**config.mk**
```make
export PLATFORM = asap7
export DESIGN_NAME = relay_nibble_scheduler_flat
export DESIGN_NICKNAME = d
export VERILOG_FILES = /design/src/rtl/relay_nibble_scheduler_if.sv /design/src/rtl/relay_nibble_scheduler.sv /design/src/flat_wrapper.sv
export SDC_FILE = /design/constraint.sdc
export NUM_CORES = 1
export LEC_CHECK = 0
export ABC_AREA = 1
export BUFFER_PORTS_ARGS = -buffer_cell BUFx2_ASAP7_75t_R
export CAP_MARGIN = 25
export CORE_ASPECT_RATIO = 0.9
export CORE_MARGIN = 1
export CORE_UTILIZATION = 66
export CORNER = TC
export CTS_CLUSTER_SIZE = 12
export DETAILED_ROUTE_END_ITERATION = 16
export GPL_TIMING_DRIVEN = 1
export HOLD_SLACK_MARGIN = 10.0
export PLACE_DENSITY_LB_ADDON = 0.05
export SETUP_SLACK_MARGIN = 40.0
export SLEW_MARGIN = 40
export SYNTH_ARGS = -nofsm -noshare
export SYNTH_HDL_FRONTEND = slang
export SYNTH_SLANG_ARGS = --single-unit
```
**constraint.sdc**
```tcl
# times in ps, capacitances in fF
create_clock -name clk -period 920 [get_ports clk]
set_input_delay 46 -clock clk [delete_from_list [all_inputs] [get_ports clk]]
set_output_delay 46 -clock clk [all_outputs]
set_load 5 [all_outputs]
```
**src/rtl/relay_nibble_scheduler_if.sv**
```systemverilog
// Nibble sources, mode request and relay-datapath outputs of the relay nibble scheduler.
interface relay_nibble_scheduler_if;
    logic [2:0] mode_cfg;
    logic [3:0] a_data;
    logic       a_valid;
    logic       a_ready;
    logic [3:0] b_data;
    logic       b_valid;
    logic       b_ready;
    logic [3:0] data_out;
    logic       data_out_available;
    logic [2:0] hi_simulate_mod_type;
    logic [1:0] grant;
    logic       timeout_pulse;
    logic [7:0] drop_count;

    modport master (
        output mode_cfg, a_data, a_valid, b_data, b_valid,
        input  a_ready, b_ready, data_out, data_out_available,
               hi_simulate_mod_type, grant, timeout_pulse, drop_count
    );

    modport slave (
        input  mode_cfg, a_data, a_valid, b_data, b_valid,
        output a_ready, b_ready, data_out, data_out_available,
               hi_simulate_mod_type, grant, timeout_pulse, drop_count
    );
endinterface

```
**src/rtl/relay_nibble_scheduler.sv**
```systemverilog
// Buffers two nibble sources, arbitrates whole frames round-robin and paces nibbles
// out to the relay datapath at its shift rate.
module relay_nibble_scheduler #(
    parameter int NIBBLE_PERIOD = 64,
    parameter int FIFO_DEPTH    = 4,
    parameter int FRAME_TIMEOUT = 1024
) (
    input logic                    clk,
    input logic                    rst_n,
    relay_nibble_scheduler_if.slave bus
);
    localparam int PW = $clog2(NIBBLE_PERIOD);
    localparam int GW = $clog2(2 * NIBBLE_PERIOD);
    localparam int TW = $clog2(FRAME_TIMEOUT);
    localparam int AW = $clog2(FIFO_DEPTH);
    localparam int CW = AW + 1;
    localparam logic [2:0] MODE_READER = 3'b101;
    localparam logic [2:0] MODE_TAG    = 3'b110;

    typedef enum logic [1:0] {IDLE, LOCKED, FLUSH, GAP} state_t;

    state_t state_q, state_d;

    logic [PW-1:0] paceCnt_q, paceCnt_d;
    logic [3:0]    dataOut_q, dataOut_d;
    logic          avail_q, avail_d;
    logic          timeout_q, timeout_d;
    logic [2:0]    modType_q, modType_d;
    logic [7:0]    dropCount_q, dropCount_d;
    logic [1:0]    grant_q, grant_d;
    logic          ownerB_q, ownerB_d;
    logic          lastB_q, lastB_d;
    logic [1:0]    zeroRun_q, zeroRun_d;
    logic [TW-1:0] emptyRun_q, emptyRun_d;
    logic          flushCnt_q, flushCnt_d;
    logic [GW-1:0] gapCnt_q, gapCnt_d;

    logic [1:0][FIFO_DEPTH-1:0][3:0] fifoMem_q;
    logic [1:0][AW-1:0]              wrPtr_q, rdPtr_q;
    logic [1:0][CW-1:0]              count_q;

    logic [1:0][3:0] srcData, head;
    logic [1:0]      srcValid, ready, push, pop, empty, full;
    logic            modeEnabled, modePending, selB, grantedEmpty;
    logic [3:0]      startChar, selHead, grantedHead, issueData;
    logic            idleAct, idleStart, lockIssue, timeoutHit, flushIssue;
    logic            flushEnd, zeroEnd, gapDone, issue;

    assign srcData  = {bus.b_data, bus.a_data};
    assign srcValid = {bus.b_valid, bus.a_valid};

    for (genvar s = 0; s < 2; s++) begin : g_fifoStatus
        assign head[s]  = fifoMem_q[s][rdPtr_q[s]];
        assign empty[s] = (count_q[s] == '0);
        assign full[s]  = (count_q[s] == CW'(FIFO_DEPTH));
    end

    // A pending mode change in IDLE flushes both FIFOs, so writes are held off that cycle.
    assign modeEnabled = (modType_q == MODE_READER) || (modType_q == MODE_TAG);
    assign modePending = (state_q == IDLE) && (bus.mode_cfg != modType_q);
    assign ready       = {2{modeEnabled && !modePending}} & ~full;
    assign push        = srcValid & ready;

    assign startChar    = (modType_q == MODE_TAG) ? 4'hF : 4'hC;
    assign selB         = (empty == 2'b00) ? !lastB_q : empty[0];
    assign selHead      = head[selB];
    assign grantedEmpty = empty[ownerB_q];
    assign grantedHead  = head[ownerB_q];

    assign idleAct    = (state_q == IDLE) && !modePending && modeEnabled
                        && (paceCnt_q == '0) && (empty != 2'b11);
    assign idleStart  = idleAct && (selHead == startChar);
    assign lockIssue  = (state_q == LOCKED) && (paceCnt_q == '0) && !grantedEmpty;
    assign timeoutHit = (state_q == LOCKED) && grantedEmpty
                        && (emptyRun_q == TW'(FRAME_TIMEOUT - 1));
    assign zeroEnd    = lockIssue && (grantedHead == 4'h0) && (zeroRun_q == 2'd1);
    assign flushIssue = (state_q == FLUSH) && (paceCnt_q == '0);
    assign flushEnd   = flushIssue && flushCnt_q;
    assign gapDone    = (state_q == GAP) && (gapCnt_q == GW'(2 * NIBBLE_PERIOD - 1));

    assign pop[0] = (idleAct && !selB) || (lockIssue && !ownerB_q);
    assign pop[1] = (idleAct && selB)  || (lockIssue && ownerB_q);

    always_ff @(posedge clk) begin
        if (!rst_n) begin
            state_q     <= IDLE;
            paceCnt_q   <= '0;
            dataOut_q   <= '0;
            avail_q     <= 1'b0;
            timeout_q   <= 1'b0;
            modType_q   <= '0;
            dropCount_q <= '0;
            grant_q     <= '0;
            ownerB_q    <= 1'b0;
            lastB_q     <= 1'b1;
            zeroRun_q   <= '0;
            emptyRun_q  <= '0;
            flushCnt_q  <= 1'b0;
            gapCnt_q    <= '0;
        end else begin
            state_q     <= state_d;
            paceCnt_q   <= paceCnt_d;
            dataOut_q   <= dataOut_d;
            avail_q     <= avail_d;
            timeout_q   <= timeout_d;
            modType_q   <= modType_d;
            dropCount_q <= dropCount_d;
            grant_q     <= grant_d;
            ownerB_q    <= ownerB_d;
            lastB_q     <= lastB_d;
            zeroRun_q   <= zeroRun_d;
            emptyRun_q  <= emptyRun_d;
            flushCnt_q  <= flushCnt_d;
            gapCnt_q    <= gapCnt_d;
        end
    end

    always_comb begin
        state_d = state_q;
        case (state_q)
            IDLE:    if (idleStart) state_d = LOCKED;
            LOCKED: begin
                if (timeoutHit)   state_d = FLUSH;
                else if (zeroEnd) state_d = GAP;
            end
            FLUSH:   if (flushEnd) state_d = GAP;
            GAP:     if (gapDone) state_d = IDLE;
            default: state_d = IDLE;
        endcase
    end

    always_comb begin
        issue     = idleStart || lockIssue || flushIssue;
        issueData = flushIssue ? 4'h0 : (idleStart ? selHead : grantedHead);
        paceCnt_d = issue ? PW'(NIBBLE_PERIOD - 1)
                          : ((paceCnt_q != '0) ? paceCnt_q - PW'(1) : paceCnt_q);
        dataOut_d = issue ? issueData : dataOut_q;
        avail_d   = issue;
        timeout_d = timeoutHit;
        modType_d = modePending ? bus.mode_cfg : modType_q;

        dropCount_d = dropCount_q;
        if (idleAct && !idleStart && (dropCount_q != 8'hFF))
            dropCount_d = dropCount_q + 8'd1;

        grant_d    = grant_q;
        ownerB_d   = ownerB_q;
        lastB_d    = lastB_q;
        zeroRun_d  = zeroRun_q;
        emptyRun_d = emptyRun_q;
        flushCnt_d = flushCnt_q;
        gapCnt_d   = (state_q == GAP) ? gapCnt_q + GW'(1) : '0;

        if (idleStart) begin
            grant_d    = selB ? 2'b10 : 2'b01;
            ownerB_d   = selB;
            zeroRun_d  = '0;
            emptyRun_d = '0;
        end
        if (state_q == LOCKED)
            emptyRun_d = grantedEmpty ? emptyRun_q + TW'(1) : '0;
        if (lockIssue)
            zeroRun_d = (grantedHead == 4'h0) ? zeroRun_q + 2'd1 : 2'd0;
        if (timeoutHit)
            flushCnt_d = 1'b0;
        if (flushIssue)
            flushCnt_d = 1'b1;
        if (gapDone) begin
            grant_d = '0;
            lastB_d = ownerB_q;
        end
    end

    // Same-cycle push and pop on one FIFO leave its count unchanged.
    always_ff @(posedge clk) begin
        if (!rst_n || modePending) begin
            wrPtr_q <= '0;
            rdPtr_q <= '0;
            count_q <= '0;
        end else begin
            for (int s = 0; s < 2; s++) begin
                if (push[s]) wrPtr_q[s] <= wrPtr_q[s] + AW'(1);
                if (pop[s])  rdPtr_q[s] <= rdPtr_q[s] + AW'(1);
                count_q[s] <= count_q[s] + CW'(push[s]) - CW'(pop[s]);
            end
        end
    end

    always_ff @(posedge clk) begin
        for (int s = 0; s < 2; s++) begin
            if (push[s]) fifoMem_q[s][wrPtr_q[s]] <= srcData[s];
        end
    end

    assign bus.a_ready              = ready[0];
    assign bus.b_ready              = ready[1];
    assign bus.data_out             = dataOut_q;
    assign bus.data_out_available   = avail_q;
    assign bus.hi_simulate_mod_type = modType_q;
    assign bus.grant                = grant_q;
    assign bus.timeout_pulse        = timeout_q;
    assign bus.drop_count           = dropCount_q;
endmodule

```
**src/flat_wrapper.sv**
```systemverilog
// flat-port wrapper written by rule: the top's interface ports become plain ports
module relay_nibble_scheduler_flat 
#(
    parameter int NIBBLE_PERIOD = 64,
    parameter int FIFO_DEPTH    = 4,
    parameter int FRAME_TIMEOUT = 1024
)
  (clk, rst_n, bus_mode_cfg, bus_a_data, bus_a_valid, bus_b_data, bus_b_valid, bus_a_ready, bus_b_ready, bus_data_out, bus_data_out_available, bus_hi_simulate_mod_type, bus_grant, bus_timeout_pulse, bus_drop_count);
  relay_nibble_scheduler_if bus_i ();
  input logic clk;
  input logic rst_n;
  input wire logic [$bits(bus_i.mode_cfg)-1:0] bus_mode_cfg;
  input wire logic [$bits(bus_i.a_data)-1:0] bus_a_data;
  input wire logic [$bits(bus_i.a_valid)-1:0] bus_a_valid;
  input wire logic [$bits(bus_i.b_data)-1:0] bus_b_data;
  input wire logic [$bits(bus_i.b_valid)-1:0] bus_b_valid;
  output wire logic [$bits(bus_i.a_ready)-1:0] bus_a_ready;
  output wire logic [$bits(bus_i.b_ready)-1:0] bus_b_ready;
  output wire logic [$bits(bus_i.data_out)-1:0] bus_data_out;
  output wire logic [$bits(bus_i.data_out_available)-1:0] bus_data_out_available;
  output wire logic [$bits(bus_i.hi_simulate_mod_type)-1:0] bus_hi_simulate_mod_type;
  output wire logic [$bits(bus_i.grant)-1:0] bus_grant;
  output wire logic [$bits(bus_i.timeout_pulse)-1:0] bus_timeout_pulse;
  output wire logic [$bits(bus_i.drop_count)-1:0] bus_drop_count;
  assign bus_i.mode_cfg = bus_mode_cfg;
  assign bus_i.a_data = bus_a_data;
  assign bus_i.a_valid = bus_a_valid;
  assign bus_i.b_data = bus_b_data;
  assign bus_i.b_valid = bus_b_valid;
  assign bus_a_ready = bus_i.a_ready;
  assign bus_b_ready = bus_i.b_ready;
  assign bus_data_out = bus_i.data_out;
  assign bus_data_out_available = bus_i.data_out_available;
  assign bus_hi_simulate_mod_type = bus_i.hi_simulate_mod_type;
  assign bus_grant = bus_i.grant;
  assign bus_timeout_pulse = bus_i.timeout_pulse;
  assign bus_drop_count = bus_i.drop_count;
  relay_nibble_scheduler #(.NIBBLE_PERIOD(NIBBLE_PERIOD), .FIFO_DEPTH(FIFO_DEPTH), .FRAME_TIMEOUT(FRAME_TIMEOUT)) u_core (.clk(clk), .rst_n(rst_n), .bus(bus_i));
endmodule
```
==> results.json, run 1 <==
{
  "whs_ps": 19.1,
  "holdPathEnd": "u_core.fifoMem_q[26]$_DFFE_PP_",
  "layout-drive-gt1-share_pct": 20.7,
  "clkSinkCount": 95,
  "timing.critical_path.buf_inv": 2,
  "syn_area_per_cell_sq_um": 0.125,
  "final_common_cell": "DFFHQNx1",
  "report.final.setup_viol": 0,
  "synthesis.nets": 636,
  "gr-total-overflow": 0,
  "place_congestion": 0.554,
  "clock.fmax_mhz": 2260,
  "synthCells": 619,
  "fin_tns_setup_ps": 0,
  "r2r-end": "u_core.count_q[2]$_SDFF_PP0_",
  "min-delay-path-class": "primary input to flop",
  "fp.dieH_um": 12.3,
  "period_needed_ps": 442,
  "async_flop_share_pct": 0,
  "die_w_um": 13.4,
  "num_io_pins": 36,
  "yosysSeqAreaShare_pct": 35.7,
  "clockBufferDepth": 2,
  "post_cts_resized": 0,
  "core-area_sq_um": 114,
  "synth-main-ff-cell": "DFFHQNx1",
  "path_depth": 13,
  "grt_use_total_pct": 9.68,
  "cts_tree": "built",
  "drt-total-wl_um": 1220,
  "hold_viol": 0,
  "postCtsHoldBufs": 13,
  "wl_m2_um": 493,
  "r2r-start": "u_core.ownerB_q$_SDFFE_PN0P_",
  "dieArea_sq_um": 165,
  "initial_utilization_pct": 68.2,
  "cts_buffers": 9,
  "synth_cell_types": 30,
  "layout_common_cells": "DFFHQNx1 (95), NOR2x1 (84), NAND2x1 (81)",
  "drt_drc_violations_left": 0,
  "grt_pass1_vias": 4706,
  "r2r_slack_ps": 478,
  "fin_crit_sh_pct": 48.0,
  "slew_viol_final": 0,
  "hold_path.startpoint": "bus_b_data[2]",
  "numPortBuffers": 35,
  "area_growth_syn_to_layout_pct": 7.78,
  "place_area_sq_um": 81.1,
  "rsz0062_at_grt": "false",
  "power.density_nw_per_um2": 3840,
  "tightest_slew_ps": 140,
  "clk_pin_slew_ps": 27,
  "crit_slowest_cell": "DFFHQNx1",
  "startpoint_type": "flop",
  "grt_max_degree": 24,
  "cts_setup_buffers": 0,
  "max_cap_violations": 0,
  "antenna_cells": 0,
  "status": "complete, no violations",
  "netlist_top_cells_area": "DFFHQNx1 (36%), OAI21x1 (11%), NOR2x1 (9.5%)",
  "drtIter0Drc": 49,
  "grt_pass1_wl_um": 2080,
  "cp.arrival_ps": 496,
  "root_buffer": "BUFx4",
  "wl_m3_um": 618,
  "wl_per_cell_um": 1.64,
  "layout.cells.non_filler": 741,
  "wl_m4_um": 80,
  "critical_path_class": "flop to flop",
  "ys_ff_latch": 95,
  "place_hpwl_um": 977,
  "vias_per_cell": 6.63,
  "pre_cts_slack_ps": 481,
  "worstPathCellList": "INVx2 > NAND2x1 > AOI21x1 > NAND2x1 > INVx1 > NAND2x1 > OAI21x1 > NOR2x1 > NOR2x1 > NOR2x1 > FAx1 > XOR2x2 > AND3x1",
  "netlist_area_sq_um": 77.6,
  "cp_slowest_stage_delay_ps": 96,
  "cp_max_fo": 8,
  "maxSlewHeadroom_pct": 56.1,
  "r2r_cells": 13,
  "hold_depth": 4,
  "yosys_warnings": 1,
  "crit_family": "simple AND/OR/NAND/NOR gates",
  "setup_ws_ps": 478,
  "netlist.area_leader.share_pct": 35.7,
  "worst-endpoint-required_ps": 974,
  "post-place-cells": 713,
  "htree_levels": 3,
  "ant_nets": 0,
  "vias": 4916,
  "synth_top_area_cell": "DFFHQNx1",
  "p_leak_nw": 75.9,
  "dr.pass1.iters": 3,
  "placementRows": 37,
  "clkLatencyLatePin_ps": 67,
  "ir_drop_uv": 1340,
  "fin_nets": 680,
  "fin_area_sq_um": 83.6,
  "cp-end-kind": "flop",
  "finClkSkew_ps": 4.76
}
where the power goes:
group | switching [mW] | internal, mW | leakage (nW)
registers | 0.0114 | 0.140 | 20.8
clock network | 0.0399 | 0.0274 | 1.86
logic | 0.0620 | 0.0403 | 53.2
total | 0.113 | 0.208 | 75.9
synthesized netlist by cell type (3+ instances only):
| master | n |
|---|---|
| AND3x1 | 24 |
| OAI21x1 | 75 |
| BUFx2 | 10 |
| OAI22x1 | 3 |
| AO21x1 | 18 |
| XOR2x2 | 13 |
| NAND2x1 | 81 |
| INVx2 | 5 |
| NAND2x2 | 7 |
| INVx1 | 71 |
| AND2x2 | 28 |
| OA21x2 | 7 |
| AOI211x1 | 3 |
| AOI21x1 | 44 |
| NOR2x1 | 84 |
| BUFx3 | 4 |
| OR3x1 | 11 |
| OA211x2 | 3 |
| NAND3x1 | 15 |
| XNOR2x2 | 4 |
| DFFHQNx1 | 95 |
per-stage QoR:
stage / total power, mW / utilization (%)
finish: 0.322 / 73.5
global route: 0.331 / 73.5
CTS: 0.323 / 73.5
detailed placement: 0.259 / 71.3
global placement: 0.257 / 71.3
floorplan: 0.246 / -
worst max path at each step:
stage	start	end	slack, ps
6_report	u_core.ownerB_q$_SDFFE_PN0P_	u_core.count_q[2]$_SDFF_PP0_	478
3_3_place_gp	u_core.ownerB_q$_SDFFE_PN0P_	u_core.count_q[2]$_SDFF_PP0_	490
3_5_place_dp	u_core.ownerB_q$_SDFFE_PN0P_	u_core.count_q[2]$_SDFF_PP0_	481
5_1_grt	u_core.ownerB_q$_SDFFE_PN0P_	u_core.count_q[2]$_SDFF_PP0_	460
4_1_cts	u_core.ownerB_q$_SDFFE_PN0P_	u_core.count_q[2]$_SDFF_PP0_	480
2_1_floorplan	u_core.bus.hi_simulate_mod_type[0]$_SDFFE_PN0P_	u_core.count_q[2]$_SDFF_PP0_	515
worst register-to-register path: cells and delay by family (launching register included):
| family | cells | stage delay, ps |
|---|---|---|
| AO/OA/AOI/OAI | 2 | 46 |
| XOR/XNOR | 1 | 40 |
| adder cells (fa/ha/maj) | 1 | 24 |
| buffers and inverters | 2 | 63 |
| flip-flops | 1 | 96 |
| AND/OR/NAND/NOR | 7 | 160 |
metal layers:
metal	GRT usage [%]	share of wire [%]
M3	19.9	51
M4	3.08	6.6
M2	21.7	41
M6	0	0
M5	2.45	2.1
M7	0	0
cells by family (layout without fill, tap and decap cells):
kind of cell | count (synthesis) | count (layout) | share of synthesized area, %
AND/OR/NAND/NOR | 259 | 259 | 31.6
AO/OA/AOI/OAI | 153 | 153 | 22.5
flip-flops | 95 | 95 | 35.7
buffers and inverters | 93 | 141 | 6.14
XOR/XNOR | 17 | 17 | 3.51
adder cells (fa/ha/maj) | 2 | 2 | 0.526
state kept, by name, summed over array words and instances (netlist names), 6 cells and up:
name and flops:
u_core.paceCnt_q 6, u_core.gapCnt_q 7, u_core.emptyRun_q 10, u_core.bus.drop_count 8, u_core.count_q 6, u_core.fifoMem_q 32
layout make-up:
cell class                 instances  area, sq um
clock inverter                     2        0.175
multi-input combinational        431         45.1
inverter                          78         3.59
timing repair buffer              48         3.50
tap                               74         2.16
sequential                        95         27.7
clock buffer                      13         1.39
fill                             588         30.2
(Power assumes the default switching activity.)
==> inputs of run 2 (changes only) <==
Settings changed: CORE_UTILIZATION 66 to 61.
Clock period 920 ps to 425 ps, I/O delays scaled along.
==> run 2 against run 1 <==
  * Largest power group unchanged
  * Sequential power increased by 120%
  * Design area increased by 6.0%
  * Via count increased by 5.8%
  * Cell count increased by 6.7%
  * Total power increased by 150%
  * Sequential cell count unchanged
  * Register-to-register slack got worse by 430 ps
  * Clock power increased to 2.6 times the previous value
  * Wire length increased by 5.8%
  * Sequential share of layout area decreased by 1.8 points
  * Global-route usage decreased by 0.17 points
  * Die area increased by 6.9%
==> results.json, run 2 (same netlist as run 1, synthesis figures left out) <==
{
  "report.final.setup_viol": 0,
  "min-delay-path-class": "primary input to flop",
  "drtIter0Drc": 61,
  "top_usage_layer": "M2",
  "fin_nets": 725,
  "seqCellArea_sq_um": 27.7,
  "r2r_cells": 10,
  "layout_common_cells": "DFFHQNx1 (93), NOR2x1 (82), NAND2x1 (80)",
  "crit_slowest_cell": "DFFHQNx1",
  "startpoint_type": "flop",
  "ant_nets": 0,
  "cp_slowest_stage_delay_ps": 70,
  "grt_pass1_vias": 4981,
  "grt_pass1_wl_um": 2210,
  "tightest_slew_ps": 105,
  "worstPathCellList": "XNOR2x2 > OR3x1 > NAND2x2 > AND3x4 > AND2x2 > INVx1 > NOR2x1 > FAx1 > XOR2x2 > AND3x1",
  "grtUsagem2_pct": 21.6,
  "cts_tree": "built",
  "vias_per_cell": 6.57,
  "grt_use_total_pct": 9.52,
  "cts_buffers": 9,
  "die_w_um": 13.9,
  "finClkSkew_ps": 5.10,
  "placementRows": 39,
  "fp.dieH_um": 12.7,
  "htree_levels": 3,
  "root_buffer": "BUFx4",
  "layout-drive-gt1-share_pct": 26.9,
  "cp_max_fo": 7,
  "r2r-end": "u_core.count_q[2]$_SDFF_PP0_",
  "dieArea_sq_um": 176,
  "num_io_pins": 36,
  "drt-total-wl_um": 1290,
  "largest_reg_flops": 32,
  "grt_max_degree": 21,
  "numPortBuffers": 35,
  "timing.critical_path.buf_inv": 1,
  "fin_tns_setup_ps": 0,
  "critical_path_class": "flop to flop",
  "clk_pin_slew_ps": 28,
  "clkLatencyLatePin_ps": 67,
  "clock.fmax_mhz": 2680,
  "worstSetupStartpoint": "u_core.bus.hi_simulate_mod_type[1]$_SDFFE_PN0P_",
  "vias": 5199,
  "period_needed_ps": 373,
  "drt_drc_violations_left": 0,
  "wl_per_cell_um": 1.63,
  "clockBufferDepth": 2,
  "status": "complete, no violations",
  "hold_viol": 0,
  "max_cap_violations": 0,
  "cp-endpoint": "u_core.count_q[2]$_SDFF_PP0_",
  "core-area_sq_um": 125,
  "use_m3_pct": 19.7,
  "multi_input_area_sq_um": 45.6,
  "cp-end-kind": "flop",
  "fill_cells": 638,
  "fin_crit_sh_pct": 87.9,
  "crit_family": "simple AND/OR/NAND/NOR gates",
  "dr.pass1.iters": 2,
  "antenna_cells": 0,
  "power.density_nw_per_um2": 8970,
  "p_total_mw": 0.795,
  "path_depth": 10,
  "r2r-start": "u_core.bus.hi_simulate_mod_type[1]$_SDFFE_PN0P_",
  "maxSlewHeadroom_pct": 67.3,
  "cp.arrival_ps": 427,
  "worst-endpoint-required_ps": 479,
  "grtUsagem4_pct": 3.07,
  "initial_utilization_pct": 62.3,
  "r2r_slack_ps": 52,
  "place_hpwl_um": 1000,
  "ir_drop_uv": 3600,
  "slew_viol_final": 0,
  "p_leak_nw": 83.9,
  "rsz0062_at_grt": "true",
  "place_congestion": 0.572,
  "gr-total-overflow": 0,
  "clkSinkCount": 95,
  "final_common_cell": "DFFHQNx1",
  "area_growth_syn_to_layout_pct": 14.2
}
-- run 2: layout make-up --
| class | instances | area share (%) |
|---|---|---|
| Timing Repair Buffer | 93 | 8.26 |
| Tap cell | 78 | 2.57 |
| Clock inverter | 3 | 0.247 |
| Inverter | 78 | 4.06 |
| Multi-Input combinational cell | 431 | 51.5 |
| Sequential cell | 95 | 31.3 |
| Clock buffer | 13 | 2.12 |
-- run 2: worst min-delay path by stage --
| stage | start | to | slack, ps | cells after the start |
|---|---|---|---|---|
| floorplan | bus_b_data[2] | u_core.fifoMem_q[26]$_DFFE_PP_ | 26 | 2 |
| global placement | u_core.fifoMem_q[6]$_DFFE_PP_ | u_core.fifoMem_q[6]$_DFFE_PP_ | 51 | 1 |
| detailed placement | u_core.fifoMem_q[6]$_DFFE_PP_ | u_core.fifoMem_q[6]$_DFFE_PP_ | 52 | 1 |
| CTS | bus_b_data[2] | u_core.fifoMem_q[26]$_DFFE_PP_ | 12 | 5 |
| global route | bus_a_valid | u_core.wrPtr_q[0]$_SDFFE_PP0P_ | 11 | 5 |
| finish | bus_a_data[3] | u_core.fifoMem_q[15]$_DFFE_PP_ | 15 | 5 |
-- run 2: per-stage QoR --
stage	setup slack [ps]	instances	util [%]	area (sq um)	hold WS, ps
final	51.6	791	71.2	88.7	14.8
after detailed placement	26.2	729	66.4	82.7	52.3
after global routing	38.6	791	71.2	88.7	11.2
after CTS	36.0	780	70.3	87.5	11.6
after floorplan	33.9	619	-	78.0	25.6
after global placement	32.6	727	66.2	82.4	51.1
-- run 2: power breakdown --
group / switching (mW) / leakage [nW] / internal [mW] / total (mW)
sequential: 0.0256 / 20.9 / 0.308 / 0.334
combinational: 0.166 / 60.2 / 0.116 / 0.282
clock: 0.0901 / 2.77 / 0.0883 / 0.178
total: 0.282 / 83.9 / 0.513 / 0.795
-- run 2: tightest hold or removal path, stage by stage --
cell	delay, ps
BUFx2	15
BUFx2	17
BUFx2	22
NAND2x1	14
OAI21x1	8
-- run 2: metal layers --
layer  wire length [um]  vias to the layer above
M2                  511                     2828
M3                  655                      174
M4                   95                       34
M7                    1                        -
M6                    1                        2
M5                   24                        2
M1                    -                     2159
-- run 2: timing repair --
action | CTS | global route
endpoints found under the setup margin | 9 | 10
setup buffers | 7 | 10
endpoints found under the hold margin | 50 | 1
pin swaps | 1 | 15
gates resized for setup | 2 | 6
hold buffers | 28 | 1
==> inputs of run 3 (changes only) <==
Settings changed: PLACE_DENSITY set to 0.84, PLACE_DENSITY_LB_ADDON 0.05 to not set.
==> run 3 against run 2 <==
  * Die area stayed put
  * Count of clock-buffer cells in the layout rose by 1
  * Highest routed layer is now M5
  * Worst hold slack got worse by 1.1 ps
  * Wire length rose by 0.54%
  * Global-route usage shrank 0.13 points
  * Design area shrank 1.3%
  * Via count is 0.88% lower
  * Sequential share of layout area up 0.41 points
  * Clock skew decreased by 1.2 ps
  * Critical path depth grew 4
  * Combinational power decreased by 5%
==> results.json, run 3 (same netlist as run 1, synthesis figures left out) <==
{
  "finClkSkew_ps": 3.92,
  "vias_per_cell": 6.58,
  "wl_m3_um": 688,
  "clock.fmax_mhz": 2620,
  "worst-endpoint-required_ps": 478,
  "hold_path.startpoint": "bus_b_valid",
  "power.density_nw_per_um2": 8540,
  "gr-total-overflow": 0,
  "clkLatencyLatePin_ps": 65,
  "htree_levels": 3,
  "grt_pass1_vias": 5079,
  "hold_viol": 0,
  "grt_pass1_wl_um": 2210,
  "placementRows": 39,
  "cp-end-kind": "flop",
  "post-place-cells": 727,
  "dieArea_sq_um": 176,
  "drtIter0Drc": 66,
  "ir_drop_uv": 3570,
  "wl_m2_um": 493,
  "layout_common_cells": "DFFHQNx1 (94), NOR2x1 (82), NAND2x1 (80)",
  "area_growth_syn_to_layout_pct": 12.7,
  "r2r-start": "u_core.count_q[0]$_SDFF_PP0_",
  "cp.arrival_ps": 435,
  "fp.dieH_um": 12.7,
  "hold_depth": 5,
  "critical_path_class": "flop to flop",
  "layout-drive-gt1-share_pct": 25.7,
  "final_common_cell": "DFFHQNx1",
  "r2r_cells": 14,
  "grt_max_degree": 21,
  "num_io_pins": 36,
  "root_buffer": "BUFx4",
  "clk_pin_slew_ps": 26,
  "rsz0062_at_grt": "true",
  "place_hpwl_um": 998,
  "vias": 5153,
  "grt_use_total_pct": 9.39,
  "wl_per_cell_um": 1.65,
  "cts_buffers": 9,
  "largest_reg_flops": 32,
  "place_congestion": 0.559,
  "drt_drc_violations_left": 0,
  "antenna_cells": 0,
  "layout.cells.non_filler": 783,
  "worstPathCellList": "AND2x4 > NAND2x2 > NAND2x1 > AOI21x1 > NAND2x1 > INVx2 > NAND2x1 > OAI21x1 > NOR2x1 > NOR2x1 > NOR2x1 > FAx1 > XOR2x2 > AND3x1",
  "max_cap_violations": 0,
  "slew_viol_final": 0,
  "numPortBuffers": 35,
  "cts_tree": "built",
  "fin_tns_setup_ps": 0,
  "cp-endpoint": "u_core.count_q[2]$_SDFF_PP0_",
  "r2r-end": "u_core.count_q[2]$_SDFF_PP0_",
  "period_needed_ps": 381,
  "status": "complete, no violations",
  "worstSetupStartpoint": "u_core.count_q[0]$_SDFF_PP0_",
  "cp_max_fo": 5,
  "dr.pass1.iters": 2,
  "r2r_slack_ps": 44,
  "drt-total-wl_um": 1300,
  "tightest_slew_ps": 160,
  "die_w_um": 13.9,
  "fin_nets": 719,
  "fin_crit_sh_pct": 89.7,
  "wl_m4_um": 81,
  "clockBufferDepth": 2,
  "crit_slowest_cell": "DFFHQNx1",
  "report.final.setup_viol": 0,
  "ant_nets": 0,
  "p_leak_nw": 82.2,
  "startpoint_type": "flop",
  "maxSlewHeadroom_pct": 50.0,
  "initial_utilization_pct": 62.3,
  "cp_slowest_stage_delay_ps": 71,
  "min-delay-path-class": "primary input to flop",
  "clkSinkCount": 95,
  "core-area_sq_um": 125
}
-- run 3: cell count changes in the layout (fill, tap and decap cells not counted), sizes merged --
cell  previous run  this run
BUF            106       101
INV             81        78
-- run 3: where the power goes --
part	leakage [nW]	switching, mW	internal, mW
clock	1.79	0.0823	0.0613
combinational	59.6	0.160	0.109
sequential	20.8	0.0257	0.309
-- run 3: layer usage --
metal	part of all wire, %	up-vias	GRT usage [%]
M6	0	0	0
M4	6.3	40	2.71
M1	-	2145	-
M5	2.4	0	2.41
M2	38	2757	20.2
M3	53	211	20.2
M7	0	-	0
-- run 3: layout make-up --
cell class / count / area [sq um]
Timing Repair Buffer: 87 / 6.77
Sequential cell: 95 / 27.7
Inverter: 78 / 3.60
Clock buffer: 14 / 1.50
Fill cell: 648 / 37.1
Tap cell: 78 / 2.27
Multi-Input combinational cell: 431 / 45.6
-- run 3: per-stage QoR --
stage	worst slack [ps]	power [mW]	hold slack (ps)	instance area, sq um	utilization, %
3_3_place_gp	32.7	0.560	51.7	82.4	66.2
4_1_cts	29.5	0.706	11.8	86.4	69.3
2_1_floorplan	33.9	0.536	25.6	78.0	-
3_5_place_dp	25.9	0.563	51.6	82.4	66.2
6_report	43.6	0.747	13.7	87.5	70.2
5_1_grt	33.0	0.771	10.6	87.5	70.2
-- run 3: worst min-delay path by stage --
stage,end
after global routing,u_core.wrPtr_q[2]$_SDFFE_PP0P_
after floorplan,u_core.fifoMem_q[26]$_DFFE_PP_
after global placement,u_core.fifoMem_q[14]$_DFFE_PP_
after detailed placement,u_core.fifoMem_q[6]$_DFFE_PP_
after CTS,u_core.wrPtr_q[2]$_SDFFE_PP0P_
final,u_core.wrPtr_q[2]$_SDFFE_PP0P_
-- run 3: timing repair --
item,4_1_cts,5_1_grt
gates resized for setup,2,3
setup buffers,4,11
endpoints found under the hold margin,47,0
hold buffers,27,0
pin swaps,0,4
setup endpoints to repair,7,8
-- run 3: worst max-delay path, delay by kind of cell (launching register included) --
kind            cells  cell delay (ps)
fa+ha+maj           1               24
flops               1               71
xor+xnor            1               38
compound gates      2               35
simple gates        9              182
buf+inv             1               17
